$ cat config.mk
export PLATFORM = asap7
export DESIGN_NAME = cb_douta_router
export DESIGN_NICKNAME = d
export VERILOG_FILES = /design/src/rtl/cb_map_pkg.sv /design/src/rtl/ctrl_delay_line.sv /design/src/rtl/cb_douta_router.sv
export SDC_FILE = /design/constraint.sdc
export NUM_CORES = 1
export LEC_CHECK = 0
export ABC_CLOCK_PERIOD_IN_PS = 200
export BUFFER_PORTS_ARGS = -buffer_cell BUFx2_ASAP7_75t_R
export CAP_MARGIN = 15
export CORE_UTILIZATION = 30
export CORNER = BC
export CTS_CLUSTER_SIZE = 10
export DETAILED_ROUTE_END_ITERATION = 8
export HOLD_SLACK_MARGIN = 12.0
export MAX_ROUTING_LAYER = M5
export SLEW_MARGIN = 20
export SYNTH_ARGS = -nofsm -noshare
export SYNTH_HDL_FRONTEND = slang
export SYNTH_SLANG_ARGS = --single-unit
$ cat constraint.sdc
# times in ps, capacitances in fF
create_clock -name clk -period 200 [get_ports clk]
set_clock_uncertainty 5 [all_clocks]
set_input_delay 20 -clock clk [delete_from_list [all_inputs] [get_ports clk]]
set_output_delay 20 -clock clk [all_outputs]
set_load 5 [all_outputs]
$ cat src/rtl/cb_map_pkg.sv
// -----------------------------------------------------------------------------
// cb_map_pkg
//   Shared definitions for the CB port-A read-data router:
//   - destination codes carried on req_dst
//   - direction (lane mapping) codes carried on req_dir
//   - NL capture FSM state encodings
//   - bit positions inside the per-destination out_valid vector
//   - sequence numbers that drive the NL capture steps
//   - helper that derives the landmark-pair index width from the lane count
// -----------------------------------------------------------------------------
package cb_map_pkg;

    typedef enum logic [2:0] {
        DST_IDLE = 3'b000,
        DST_A    = 3'b001,
        DST_B    = 3'b010,
        DST_M    = 3'b011,
        DST_TB   = 3'b100,
        DST_RSV5 = 3'b101,
        DST_RSV6 = 3'b110,
        DST_NL   = 3'b111
    } dst_e;

    typedef enum logic [1:0] {
        DIR_IDLE = 2'b00,
        DIR_POS  = 2'b01,
        DIR_NEG  = 2'b10,
        DIR_NEW  = 2'b11
    } dir_e;

    typedef enum logic [1:0] {
        NL_IDLE = 2'b00,
        NL_X    = 2'b01,
        NL_Y    = 2'b10
    } nl_state_e;

    // Bit positions inside out_valid = {TB, M, B, A}
    localparam int OV_A  = 0;
    localparam int OV_B  = 1;
    localparam int OV_M  = 2;
    localparam int OV_TB = 3;

    // Sequence counts at which the NL capture steps happen
    localparam int NL_SEQ_X = 3;
    localparam int NL_SEQ_Y = 4;
    localparam int NL_SEQ_T = 5;

    // Landmark-pair index width: max(1, log2(lanes/2))
    function automatic int lk_width(input int lanes);
        int w;
        w = $clog2(lanes / 2);
        return (w < 1) ? 1 : w;
    endfunction

endpackage

$ cat src/rtl/ctrl_delay_line.sv
// -----------------------------------------------------------------------------
// ctrl_delay_line
//   Fixed-latency shift register that carries the request control word
//   alongside the CB read so it arrives in the same cycle as the read data.
//
// Parameters
//   WIDTH   width of the control word
//   RD_LAT  number of register stages (equals the CB read latency, 1..7)
//
// Ports
//   clk        in   clock, rising edge
//   sys_rst_n  in   asynchronous active-low reset, clears every stage
//   i_data     in   control word captured this cycle
//   o_data     out  control word captured RD_LAT cycles earlier
// -----------------------------------------------------------------------------
module ctrl_delay_line #(
    parameter int WIDTH  = 8,
    parameter int RD_LAT = 2
) (
    input  logic             clk,
    input  logic             sys_rst_n,
    input  logic [WIDTH-1:0] i_data,
    output logic [WIDTH-1:0] o_data
);

    logic [WIDTH-1:0] r_stage [RD_LAT];

    // NOTE: every stage is cleared on reset (unlike a RAM) because the valid
    //       bit travels in here and an in-flight request must be discarded.
    // NOTE: state uses non-blocking assignments so all stages shift on the
    //       same edge without depending on statement order.
    always_ff @(posedge clk or negedge sys_rst_n) begin
        if (!sys_rst_n) begin
            for (int i = 0; i < RD_LAT; i++) begin
                r_stage[i] <= '0;
            end
        end else begin
            r_stage[0] <= i_data;
            for (int i = 1; i < RD_LAT; i++) begin
                r_stage[i] <= r_stage[i-1];
            end
        end
    end

    assign o_data = r_stage[RD_LAT-1];

endmodule

$ cat src/rtl/cb_douta_router.sv
// -----------------------------------------------------------------------------
// cb_douta_router
//   Routes CB port-A read data to the A/B/M/TB consumers with a per-request
//   lane mapping, and captures the NL landmark values through a small FSM.
//   The request control is delayed by RD_LAT cycles to line up with CB_douta;
//   every output is registered, so results appear RD_LAT+1 cycles after issue.
//
// Parameters
//   L           CB lane count (power of two, >= 4)
//   RSA_DW      lane width
//   SEQ_CNT_DW  sequence counter width
//   RD_LAT      CB read latency in cycles (1..7)
//   LK_DW       derived landmark-pair index width, max(1, log2(L/2))
//
// Ports
//   clk, sys_rst_n               clock / asynchronous active-low reset
//   req_valid                    CB port-A read issued this cycle
//   req_dst [2:0]                destination code (dst_e)
//   req_dir [1:0]                lane-mapping code (dir_e)
//   req_lk  [LK_DW-1:0]          landmark number, low bits
//   req_seq [SEQ_CNT_DW-1:0]     sequence count at issue
//   CB_douta [L*RSA_DW-1:0]      CB read data, RD_LAT cycles after issue
//   A/B/M/TB_douta               mapped lane buses, zero when not selected
//   out_valid [3:0]              per-destination valid {TB, M, B, A}
//   xk, yk, xita, lkx, lky       NL capture registers
//   nl_done                      one-cycle pulse when an NL capture completes
//   sel_err                      sticky flag for reserved destination codes
// -----------------------------------------------------------------------------
module cb_douta_router
    import cb_map_pkg::*;
#(
    parameter  int L          = 4,
    parameter  int RSA_DW     = 32,
    parameter  int SEQ_CNT_DW = 10,
    parameter  int RD_LAT     = 2,
    localparam int LK_DW      = lk_width(L)
) (
    input  logic                  clk,
    input  logic                  sys_rst_n,
    input  logic                  req_valid,
    input  logic [2:0]            req_dst,
    input  logic [1:0]            req_dir,
    input  logic [LK_DW-1:0]      req_lk,
    input  logic [SEQ_CNT_DW-1:0] req_seq,
    input  logic [L*RSA_DW-1:0]   CB_douta,
    output logic [L*RSA_DW-1:0]   A_douta,
    output logic [L*RSA_DW-1:0]   B_douta,
    output logic [L*RSA_DW-1:0]   M_douta,
    output logic [L*RSA_DW-1:0]   TB_douta,
    output logic [3:0]            out_valid,
    output logic [RSA_DW-1:0]     xk,
    output logic [RSA_DW-1:0]     yk,
    output logic [RSA_DW-1:0]     xita,
    output logic [RSA_DW-1:0]     lkx,
    output logic [RSA_DW-1:0]     lky,
    output logic                  nl_done,
    output logic                  sel_err
);

    localparam int CTRL_W = 1 + 3 + 2 + LK_DW + SEQ_CNT_DW;

    // -------------------------------------------------------------------------
    // Control alignment with the CB read data
    // -------------------------------------------------------------------------
    logic [CTRL_W-1:0]     w_ctrl_in;
    logic [CTRL_W-1:0]     w_ctrl_al;
    logic                  w_al_valid;
    logic [2:0]            w_al_dst_raw;
    logic [1:0]            w_al_dir_raw;
    logic [LK_DW-1:0]      w_al_lk;
    logic [SEQ_CNT_DW-1:0] w_al_seq;
    dst_e                  w_al_dst;
    dir_e                  w_al_dir;
    int                    w_seq_int;

    assign w_ctrl_in = {req_valid, req_dst, req_dir, req_lk, req_seq};

    ctrl_delay_line #(
        .WIDTH  (CTRL_W),
        .RD_LAT (RD_LAT)
    ) u_ctrl_delay_line (
        .clk       (clk),
        .sys_rst_n (sys_rst_n),
        .i_data    (w_ctrl_in),
        .o_data    (w_ctrl_al)
    );

    assign {w_al_valid, w_al_dst_raw, w_al_dir_raw, w_al_lk, w_al_seq} = w_ctrl_al;
    assign w_al_dst  = dst_e'(w_al_dst_raw);
    assign w_al_dir  = dir_e'(w_al_dir_raw);
    assign w_seq_int = int'(w_al_seq);

    // -------------------------------------------------------------------------
    // Lane split and landmark pair selection
    // -------------------------------------------------------------------------
    logic [RSA_DW-1:0] w_cb_lane [L];
    logic [LK_DW-1:0]  w_pair;
    logic [RSA_DW-1:0] w_lo;
    logic [RSA_DW-1:0] w_hi;

    for (genvar g = 0; g < L; g++) begin : g_lane
        assign w_cb_lane[g] = CB_douta[g*RSA_DW +: RSA_DW];
    end

    // (lk - 1) mod (L/2): L/2 is exactly 2^LK_DW, so the wrap of the
    // LK_DW-bit subtraction is the modulo.
    assign w_pair = w_al_lk - LK_DW'(1);
    assign w_lo   = w_cb_lane[{w_pair, 1'b0}];
    assign w_hi   = w_cb_lane[{w_pair, 1'b1}];

    // -------------------------------------------------------------------------
    // Lane mapping for A/B/M and for TB
    // -------------------------------------------------------------------------
    logic [L*RSA_DW-1:0] w_map_abm;
    logic [L*RSA_DW-1:0] w_map_tb;

    // NOTE: every always_comb output gets a default first, so no path through
    //       the case/if tree can leave it unassigned and infer a latch.
    always_comb begin
        w_map_abm = '0;
        case (w_al_dir)
            DIR_POS: w_map_abm = CB_douta;
            DIR_NEG: begin
                for (int i = 0; i < L; i++) begin
                    w_map_abm[i*RSA_DW +: RSA_DW] = w_cb_lane[L-1-i];
                end
            end
            DIR_NEW: begin
                w_map_abm[0      +: RSA_DW] = w_lo;
                w_map_abm[RSA_DW +: RSA_DW] = w_hi;
            end
            default: ;
        endcase
    end

    // TB walks the landmark pair across the lanes as seq advances:
    // lo sits at lane s-1 and hi trails it at lane s-2; at s=0 hi wraps
    // to the top lane, and past s=L nothing is shown.
    always_comb begin
        w_map_tb = '0;
        if (w_al_dir == DIR_NEW) begin
            for (int i = 0; i < L; i++) begin
                if (w_seq_int == i + 1) begin
                    w_map_tb[i*RSA_DW +: RSA_DW] = w_lo;
                end else if ((i <= L - 2) && (w_seq_int == i + 2)) begin
                    w_map_tb[i*RSA_DW +: RSA_DW] = w_hi;
                end
            end
            if (w_seq_int == 0) begin
                w_map_tb[(L-1)*RSA_DW +: RSA_DW] = w_hi;
            end
        end
    end

    // -------------------------------------------------------------------------
    // Destination decode (reserved codes hit nothing and raise sel_err)
    // -------------------------------------------------------------------------
    logic w_hit_a;
    logic w_hit_b;
    logic w_hit_m;
    logic w_hit_tb;
    logic w_nl_req;
    logic w_rsv_req;

    assign w_hit_a   = w_al_valid && (w_al_dst == DST_A);
    assign w_hit_b   = w_al_valid && (w_al_dst == DST_B);
    assign w_hit_m   = w_al_valid && (w_al_dst == DST_M);
    assign w_hit_tb  = w_al_valid && (w_al_dst == DST_TB);
    assign w_nl_req  = w_al_valid && (w_al_dst == DST_NL);
    assign w_rsv_req = w_al_valid && ((w_al_dst == DST_RSV5) || (w_al_dst == DST_RSV6));

    always_ff @(posedge clk or negedge sys_rst_n) begin
        if (!sys_rst_n) begin
            A_douta   <= '0;
            B_douta   <= '0;
            M_douta   <= '0;
            TB_douta  <= '0;
            out_valid <= '0;
            sel_err   <= 1'b0;
        end else begin
            A_douta          <= w_hit_a  ? w_map_abm : '0;
            B_douta          <= w_hit_b  ? w_map_abm : '0;
            M_douta          <= w_hit_m  ? w_map_abm : '0;
            TB_douta         <= w_hit_tb ? w_map_tb  : '0;
            out_valid[OV_A]  <= w_hit_a;
            out_valid[OV_B]  <= w_hit_b;
            out_valid[OV_M]  <= w_hit_m;
            out_valid[OV_TB] <= w_hit_tb;
            if (w_rsv_req) begin
                sel_err <= 1'b1;
            end
        end
    end

    // -------------------------------------------------------------------------
    // NL capture FSM
    //   seq 3 (any state) -> capture xk, go NL_X
    //   seq 4 in NL_X     -> capture yk/lkx, go NL_Y
    //   seq 5 in NL_Y     -> capture xita/lky, pulse nl_done, go NL_IDLE
    //   any other NL request aborts to NL_IDLE; non-NL cycles leave it alone
    // -------------------------------------------------------------------------
    nl_state_e r_nl_state;
    nl_state_e w_nl_next;
    logic      w_cap_x;
    logic      w_cap_y;
    logic      w_cap_t;

    always_ff @(posedge clk or negedge sys_rst_n) begin
        if (!sys_rst_n) begin
            r_nl_state <= NL_IDLE;
        end else begin
            r_nl_state <= w_nl_next;
        end
    end

    always_comb begin
        w_nl_next = r_nl_state;
        w_cap_x   = 1'b0;
        w_cap_y   = 1'b0;
        w_cap_t   = 1'b0;
        if (w_nl_req) begin
            w_nl_next = NL_IDLE;
            if (w_seq_int == NL_SEQ_X) begin
                w_cap_x   = 1'b1;
                w_nl_next = NL_X;
            end else if ((w_seq_int == NL_SEQ_Y) && (r_nl_state == NL_X)) begin
                w_cap_y   = 1'b1;
                w_nl_next = NL_Y;
            end else if ((w_seq_int == NL_SEQ_T) && (r_nl_state == NL_Y)) begin
                w_cap_t   = 1'b1;
                w_nl_next = NL_IDLE;
            end
        end
    end

    always_ff @(posedge clk or negedge sys_rst_n) begin
        if (!sys_rst_n) begin
            xk      <= '0;
            yk      <= '0;
            xita    <= '0;
            lkx     <= '0;
            lky     <= '0;
            nl_done <= 1'b0;
        end else begin
            nl_done <= w_cap_t;
            if (w_cap_x) begin
                xk <= w_cb_lane[0];
            end
            if (w_cap_y) begin
                yk  <= w_cb_lane[1];
                lkx <= w_lo;
            end
            if (w_cap_t) begin
                xita <= w_cb_lane[2];
                lky  <= w_hi;
            end
        end
    end

endmodule

==> metrics.txt, run 1 <==
Final Cycle Share 109%; Initial Util 30.1%; Avg Cell Area, Syn 0.155 um^2; worst reg-to-reg setup slack -18 ps; dpl ws -15.9 ps; M4 Wirelength 2.65 mm; post-route DRC violation count 0; Startpoint Class flip-flop; Crit. Startpoint u_ctrl_delay_line.o_data[7]; grt ovf 0; Slew headroom 49.6%; setup repair after global routing missed its margin yes; # H-tree levels 3; clk sinks 714; commonest non-fill, non-tap cell in the layout BUFx2; Largest stage delay, worst path 38 ps; Layout area overhead 49.5%; row count 145; failing checks negative setup slack; Core Region 1530 um^2; Max Cap Viol 0; first drt pass iteration count 4; Cell Int Power 7.62 mW; Worst Tran Pin Value 161 ps; Total Wirelength 19.0 mm; most frequent cells in the layout BUFx2, DFFASRHQNx1, TIEHIx1; CTS tree built; WL M2 6.30 mm; DR vias 41600; crit path time final 218 ps; Layout Nets 5768; Leak 363 nW; library cells used by synthesis 29; WS Path Type flip-flop to flip-flop; Antenna Cells 0; Comb pwr share 16.7%; DR WL M3 9.05 mm; Final Hold Fails 0; Final setup viols 546; DIE WIDTH 41.2 um; sequential share of power 28.3%; status complete, but fails checks; #FFs+latches synth 714; Mapped Area 462 um^2; die height 41.2 um; share of cells above drive strength 1 51.3%; CP top delay family simple AND/OR/NAND/NOR gates; die area 1700 um^2; vias per cell 6.95; HP Start CB_douta[62]; CP Buf/Inv Count 2; GRT Total Usage 16.7%; sequential area share after synthesis 58.6%; fin. max-slew vios 0; Max VDD drop 8.65 mV; Net Switching 3.37 mW; Fillers 7076; worst skew pair latency 85 ps; Worst Path Required 257 ps; Core Util, Final 45.0%; largest net degree at the start of global routing 55; Worst Path Max Fanout 9; sw frac 30.6%; FFs w/ async S/R, synth 100%; Clock Power Share 55.0%; Cells after Synth 2981; number of global-route vias before repair 36800; PnR worst setup slack -18.4 ps; Crit. End Element flip-flop; Worst-path clk slew 9 ps; Slowest cell on crit path DFFASRHQNx1; CP Cell Sequence AND4x2 > AND5x2 > BUFx6f > BUFx12f > AND3x1 > AO21x1; fmax 4580 MHz; path category of the worst min-delay check primary input to flip-flop; post-DP HPWL 13.6 mm; reg2reg start u_ctrl_delay_line.o_data[7]; starting DRC count in detailed routing 965; YS warnings 1; Placer Congestion 0.654; post-route ant nets 0; num ports 825; CTS buffer count 81; Setup Total Neg Slack -4281 ps; number of port buffers 824; top_reg_cell synth DFFASRHQNx1; Worst EP arrival 275 ps; CTS max path bufs 3; first-pass GRT wire length 25.7 mm; Avg WL per Cell 3.16 um; CTS Root Cell BUFx8; pwr dens 15900 nW/um^2
synthesized netlist by cell type, types with 43 or more instances:
master | number | area share [%]
AND3x1 | 98 | 1.9
AO33x2 | 64 | 2.0
AO21x1 | 151 | 2.9
AO22x1 | 97 | 2.8
BUFx2 | 184 | 2.9
NOR2x1 | 195 | 3.7
AO21x2 | 43 | 0.95
INVx1 | 709 | 6.7
AO211x2 | 64 | 3.2
DFFASRHQNx1 | 714 | 59
OA21x2 | 162 | 3.6
AND2x2 | 329 | 6.2
AOI22x1 | 64 | 2.0
state kept, by name, indices dropped and copies added, names as in the netlist, 17 cells and up:
name                       flops
A_douta                      128
yk                            32
u_ctrl_delay_line.o_data      17
lkx                           32
M_douta                      128
xk                            32
B_douta                      128
lky                           32
u_ctrl_delay_line.r_stage     17
xita                          32
TB_douta                     128
routing by layer:
metal | share of wire [%] | GRT usage (%)
M7 | 0 | -
M6 | 0 | -
M5 | 5.0 | 4.13
M4 | 14 | 4.74
M3 | 48 | 25.9
M2 | 33 | 28.4
worst paths after layout:
kind                                               end  cells after the start
min reg2reg                u_ctrl_delay_line.o_data[8]                      1
min                                             yk[30]                      7
min in group asynchronous                   M_douta[8]                      6
max                                            xita[2]                      6
max reg2reg                                    xita[2]                      6
max in group asynchronous                  A_douta[31]                      8
worst reg2reg max path, stage delays in order (launching register included):
cell         delay, ps
DFFASRHQNx1         38
AND4x2              31
AND5x2              37
BUFx6f              19
BUFx12f             32
AND3x1              22
AO21x1              13
power by group through the flow:
stage / combinational [mW] / clock [mW] / sequential, mW
after detailed placement: 1.34 / 0 / 3.17
after floorplan: 0.749 / 0 / 3.17
after global placement: 1.33 / 0 / 3.17
after CTS: 1.76 / 6.06 / 3.11
after global routing: 1.90 / 6.24 / 3.11
final: 1.84 / 6.04 / 3.11
what timing repair did:
item,CTS,global route
hold buffers,840,0
setup buffers,30,44
hold endpoints to repair,1403,0
resized for setup,162,126
setup endpoints to repair,549,657
pin swaps,39,48
cloned,17,14
cells by family after synthesis:
family	Yosys count	synth area share, %
buf+inv	918	10.3
flops	714	58.6
compound gates	677	18.2
simple gates	670	12.8
xor+xnor	1	0.0347
other cells	1	0.00947
per-stage QoR:
| step | std cells | hold WS, ps | area, um^2 | power [mW] |
|---|---|---|---|---|
| 3_3_place_gp | 4962 | 16.1 | 580 | 4.50 |
| 2_1_floorplan | 3694 | -1.90 | 493 | 3.91 |
| 4_1_cts | 5939 | 12.1 | 681 | 10.9 |
| 3_5_place_dp | 4962 | 16.1 | 580 | 4.51 |
| 6_report | 5991 | 22.3 | 691 | 11.0 |
| 5_1_grt | 5991 | 15.5 | 691 | 11.3 |
cell type report:
| cell class | count | area (um^2) | area share, % |
|---|---|---|---|
| Multi-Input combinational cell | 1348 | 147 | 21.3 |
| Sequential cell | 714 | 271 | 39.2 |
| Inverter | 709 | 31.3 | 4.54 |
| Tie cell | 714 | 31.2 | 4.52 |
| Clock inverter | 4 | 1.44 | 0.209 |
| Clock buffer | 86 | 26.1 | 3.78 |
| Tap cell | 363 | 10.6 | 1.53 |
| Timing Repair Buffer | 2053 | 172 | 24.9 |
Power figures use the tool's default switching activity.
==> run 2: changes to the inputs <==
Settings changed: ABC_CLOCK_PERIOD_IN_PS 200 to 240.
Clock period 200 ps to 240 ps, I/O delays scaled along.
==> run 2 against run 1 <==
  * The flow still finishes with violations (negative setup slack)
  * Fmax down 11%
  * Critical path type unchanged
  * Routed wire length decreased by 3.1%
  * First-iteration DRC count is 3.7% higher
  * Largest cell class unchanged
  * Power fell by 18%
==> metrics.txt, run 2 (synthesis results as in run 1) <==
grt ovf 0; cells on worst reg2reg path 5; worst reg-to-reg setup slack -4 ps; largest net degree at the start of global routing 82; M3 usage 25.2%; CTS buffer count 81; clk sinks 714; Core Util, Final 43.2%; DIE WIDTH 41.2 um; Largest stage delay, worst path 56 ps; Worst Path Required 307 ps; Worst-path clk slew 10 ps; commonest non-fill, non-tap cell in the layout BUFx2; placed cells 4808; Layout area overhead 43.4%; post-route DRC violation count 0; Total Wirelength 18.4 mm; post-route ant nets 0; Max Cap Viol 0; Final Hold Fails 0; Worst path most repeated cell AND2x2; Crit. End Element flip-flop; Antenna Cells 0; most frequent cells in the layout BUFx2, DFFASRHQNx1, TIEHIx1; # H-tree levels 3; Slowest cell on crit path DFFASRHQNx1; first drt pass iteration count 5; number of global-route vias before repair 36100; Final Cycle Share 102%; post-DP HPWL 13.2 mm; Post-Route Hold Slack 20.7 ps; Top Usage Layer GRT M2; first-pass GRT wire length 25.1 mm; Pwr Total 9.00 mW; Leak 325 nW; CTS Root Cell BUFx8; Core Region 1530 um^2; PnR worst setup slack -4.33 ps; Final setup viols 4; DR vias 40700; Max VDD drop 6.99 mV; reg2reg start u_ctrl_delay_line.o_data[10]; WS Path Type flip-flop to flip-flop; die area 1700 um^2; setup repair after global routing missed its margin yes; M4 GRT Util 4.96%; vias per cell 6.93; Worst Path Max Fanout 28; starting DRC count in detailed routing 1001; worst skew pair latency 84 ps; pwr dens 13600 nW/um^2; Layout Nets 5647; die height 41.2 um; final cell count without fillers 5869; share of cells above drive strength 1 49.1%; fmax 4090 MHz; Reg-to-Reg End TB_douta[8]; Startpoint Class flip-flop; fin. max-slew vios 0; status complete, but fails checks; M2 Resource Use GR 27.4%; GRT Total Usage 16.3%; Avg WL per Cell 3.13 um; Initial Util 30.1%; crit path time final 244 ps; dpl ws 13.1 ps; number of port buffers 824; Placer Congestion 0.657; Slew headroom 36.3%; CP Cell Sequence BUFx5 > AND2x2 > AO21x1 > AO33x2 > AND2x2; Worst EP arrival 311 ps; CTS max path bufs 3; Worst Tran Pin Value 204 ps; row count 145; CTS tree built; path category of the worst min-delay check primary input to asynchronous set/reset pin; failing checks negative setup slack; num ports 825
-- run 2: cell count changes in the layout (fill, tap and decap cells not counted), moves of 40 or more --
cell | previous run | this run
AO21x2 | 94 | 47
BUFx2 | 1663 | 1761
BUFx12f | 47 | 7
BUFx3 | 195 | 108
BUFx6f | 130 | 47
AO21x1 | 100 | 147
-- run 2: what timing repair did --
item | in CTS | in global routing
endpoints found under the hold margin | 1308 | 0
hold buffers | 944 | 0
gates resized for setup | 0 | 43
endpoints found under the setup margin | 0 | 128
setup buffers | 0 | 24
-- run 2: cell type report --
class	instances	area (um^2)
inverter	709	31.2
sequential	714	271
clock buffer	84	25.6
multi-input combinational	1348	144
clock inverter	5	1.50
tie	714	31.2
fill	7241	872
timing repair buffer	1932	148
tap	363	10.6
-- run 2: report_power, final --
part | internal, mW | switching, mW
Combinational | 0.581 | 0.838
Sequential | 2.58 | 0.0186
Clock | 3.06 | 1.92
-- run 2: through the flow --
stage          setup TNS [ps]  cell area [um^2]
3_5_place_dp                0               562
3_3_place_gp                0               562
5_1_grt                 -48.3               662
2_1_floorplan               0               493
4_1_cts                     0               658
6_report                -7.10               662
-- run 2: worst max path at each step --
stage / startpoint / to / slack [ps] / cells past startpoint
2_1_floorplan: u_ctrl_delay_line.o_data[13] / xk[10] / 39 / 6
3_3_place_gp: u_ctrl_delay_line.o_data[10] / TB_douta[14] / 14 / 5
3_5_place_dp: u_ctrl_delay_line.o_data[10] / TB_douta[14] / 13 / 5
4_1_cts: u_ctrl_delay_line.o_data[12] / M_douta[53] / 0.6 / 10
5_1_grt: u_ctrl_delay_line.o_data[10] / TB_douta[8] / -6 / 5
6_report: u_ctrl_delay_line.o_data[10] / TB_douta[8] / -4 / 5
-- run 2: critical path: cells and delay by family (launching register included) --
kind	cells	cell delay, ps
compound gates	2	69
flops	1	56
simple gates	2	48
buf+inv	1	31
-- run 2: per-layer routing --
layer  vias up  wire [um]
M7           -          0
M6           0          0
M5           0        928
M4         724       2630
M3        3806       8720
M2       22500       6090
M1       13700          -
==> run 3: changes to the inputs <==
Settings changed: RECOVER_POWER from default to 25.
==> run 3 against run 2 <==
  * Clock-buffer cell count unchanged
  * Highest routed layer unchanged
  * Power about the same
  * Final area barely moved
  * Setup slack got worse by 1.8 ps
  * Critical endpoint unchanged
  * Non-clock buffer count did not move
  * Sequential share of layout area about the same
  * Largest cell class unchanged
  * Via count is essentially flat
  * Combinational power is essentially flat
  * The flow finishes with violations (max-slew violations, negative setup slack)
  * Flip-flop and latch count unchanged
  * Largest power group unchanged
  * Worst hold slack got worse by 3.9 ps
  * Sequential power about the same
==> metrics.txt, run 3 (synthesis results as in run 1) <==
status complete, but fails checks; failing checks max-slew violations, negative setup slack; Layout Nets 5647; Final Hold Fails 0; worst reg-to-reg setup slack -6 ps; Core Util, Final 43.1%; Setup Total Neg Slack -16.0 ps; Worst Tran Pin Value 322 ps; post-route DRC violation count 0; Worst EP arrival 313 ps; setup repair after global routing missed its margin yes; Post-Route Hold Slack 16.9 ps; CTS buffer count 81; cells on worst reg2reg path 5; vias per cell 6.94; clk sinks 714; Initial Util 30.1%; Max VDD drop 6.99 mV; Placer Congestion 0.657; CTS Root Cell BUFx8; reg2reg start u_ctrl_delay_line.o_data[10]; number of port buffers 824; fin area 662 um^2; CTS max path bufs 3; Layout area overhead 43.2%; Pwr Total 8.99 mW; Final Cycle Share 103%; row count 145; Core Region 1530 um^2; worst skew pair latency 83 ps; number of global-route vias before repair 36100; # H-tree levels 3; Leak 325 nW; Antenna Cells 0; placed cells 4808; Worst Path Max Fanout 28; die height 41.2 um; Crit. End Element flip-flop; path category of the worst min-delay check primary input to asynchronous set/reset pin; num ports 825; starting DRC count in detailed routing 1015; share of cells above drive strength 1 49.1%; first drt pass iteration count 5; Worst-path clk slew 9 ps; Max Cap Viol 0; post-DP HPWL 13.2 mm; DR vias 40700; GRT Total Usage 16.3%; die area 1700 um^2; crit path time final 246 ps; PnR worst setup slack -6.16 ps; Worst Path Required 307 ps; commonest non-fill, non-tap cell in the layout BUFx2; DIE WIDTH 41.2 um; Final setup viols 5; post-route ant nets 0; most frequent cells in the layout BUFx2, DFFASRHQNx1, TIEHIx1; Total Wirelength 18.4 mm; Slew headroom -0.609%; pwr dens 13600 nW/um^2; grt ovf 0; Avg WL per Cell 3.13 um; largest net degree at the start of global routing 82; dpl ws 13.1 ps; first-pass GRT wire length 25.1 mm; fmax 4060 MHz; CTS tree built; fin. max-slew vios 13; Reg-to-Reg End TB_douta[8]; final cell count without fillers 5869; Fillers 7254; Area after DPL 562 um^2; Startpoint Class flip-flop; WS Path Type flip-flop to flip-flop
## run 3: area by class of cell
| cell class | instances | area, um^2 | share of cell area [%] |
|---|---|---|---|
| clock buffer | 84 | 25.6 | 3.87 |
| clock inverter | 5 | 1.50 | 0.227 |
| inverter | 709 | 31.2 | 4.71 |
| multi-input combinational | 1348 | 144 | 21.8 |
| sequential | 714 | 271 | 40.9 |
| tap | 363 | 10.6 | 1.60 |
| tie | 714 | 31.2 | 4.72 |
| timing repair buffer | 1932 | 147 | 22.2 |
## run 3: power breakdown
group	switching (mW)	internal, mW
registers	0.0186	2.58
clock network	1.92	3.06
logic	0.838	0.575
## run 3: how the worst max path moves through the flow
stage	depth (start not counted)	end	startpoint	slack (ps)
3_5_place_dp	5	TB_douta[14]	u_ctrl_delay_line.o_data[10]	13
2_1_floorplan	6	xk[10]	u_ctrl_delay_line.o_data[13]	39
4_1_cts	10	M_douta[53]	u_ctrl_delay_line.o_data[12]	0.6
6_report	5	TB_douta[8]	u_ctrl_delay_line.o_data[10]	-6
3_3_place_gp	5	TB_douta[14]	u_ctrl_delay_line.o_data[10]	14
5_1_grt	5	TB_douta[8]	u_ctrl_delay_line.o_data[10]	-6
## run 3: worst max-delay path, stage by stage (launching register included)
cell and delay (ps):
DFFASRHQNx1 56, BUFx5 31, AND2x2 34, AO21x1 31, AO33x2 39, AND2x2 15
## run 3: per-layer routing
metal  track usage [%]  vias to the layer above  routed length (um)
M1                   -                    13700                   -
M7                   -                        -                   0
M3                25.2                     3877                8710
M6                   -                        0                   0
M4                4.96                      756                2640
M2                27.4                    22400                6060
M5                4.08                        0                 943
## run 3: what timing repair did
item	4_1_cts	5_1_grt
hold buffers	944	0
resized for setup	0	43
endpoints found under the setup margin	0	128
endpoints found under the hold margin	1308	0
setup buffers	0	24
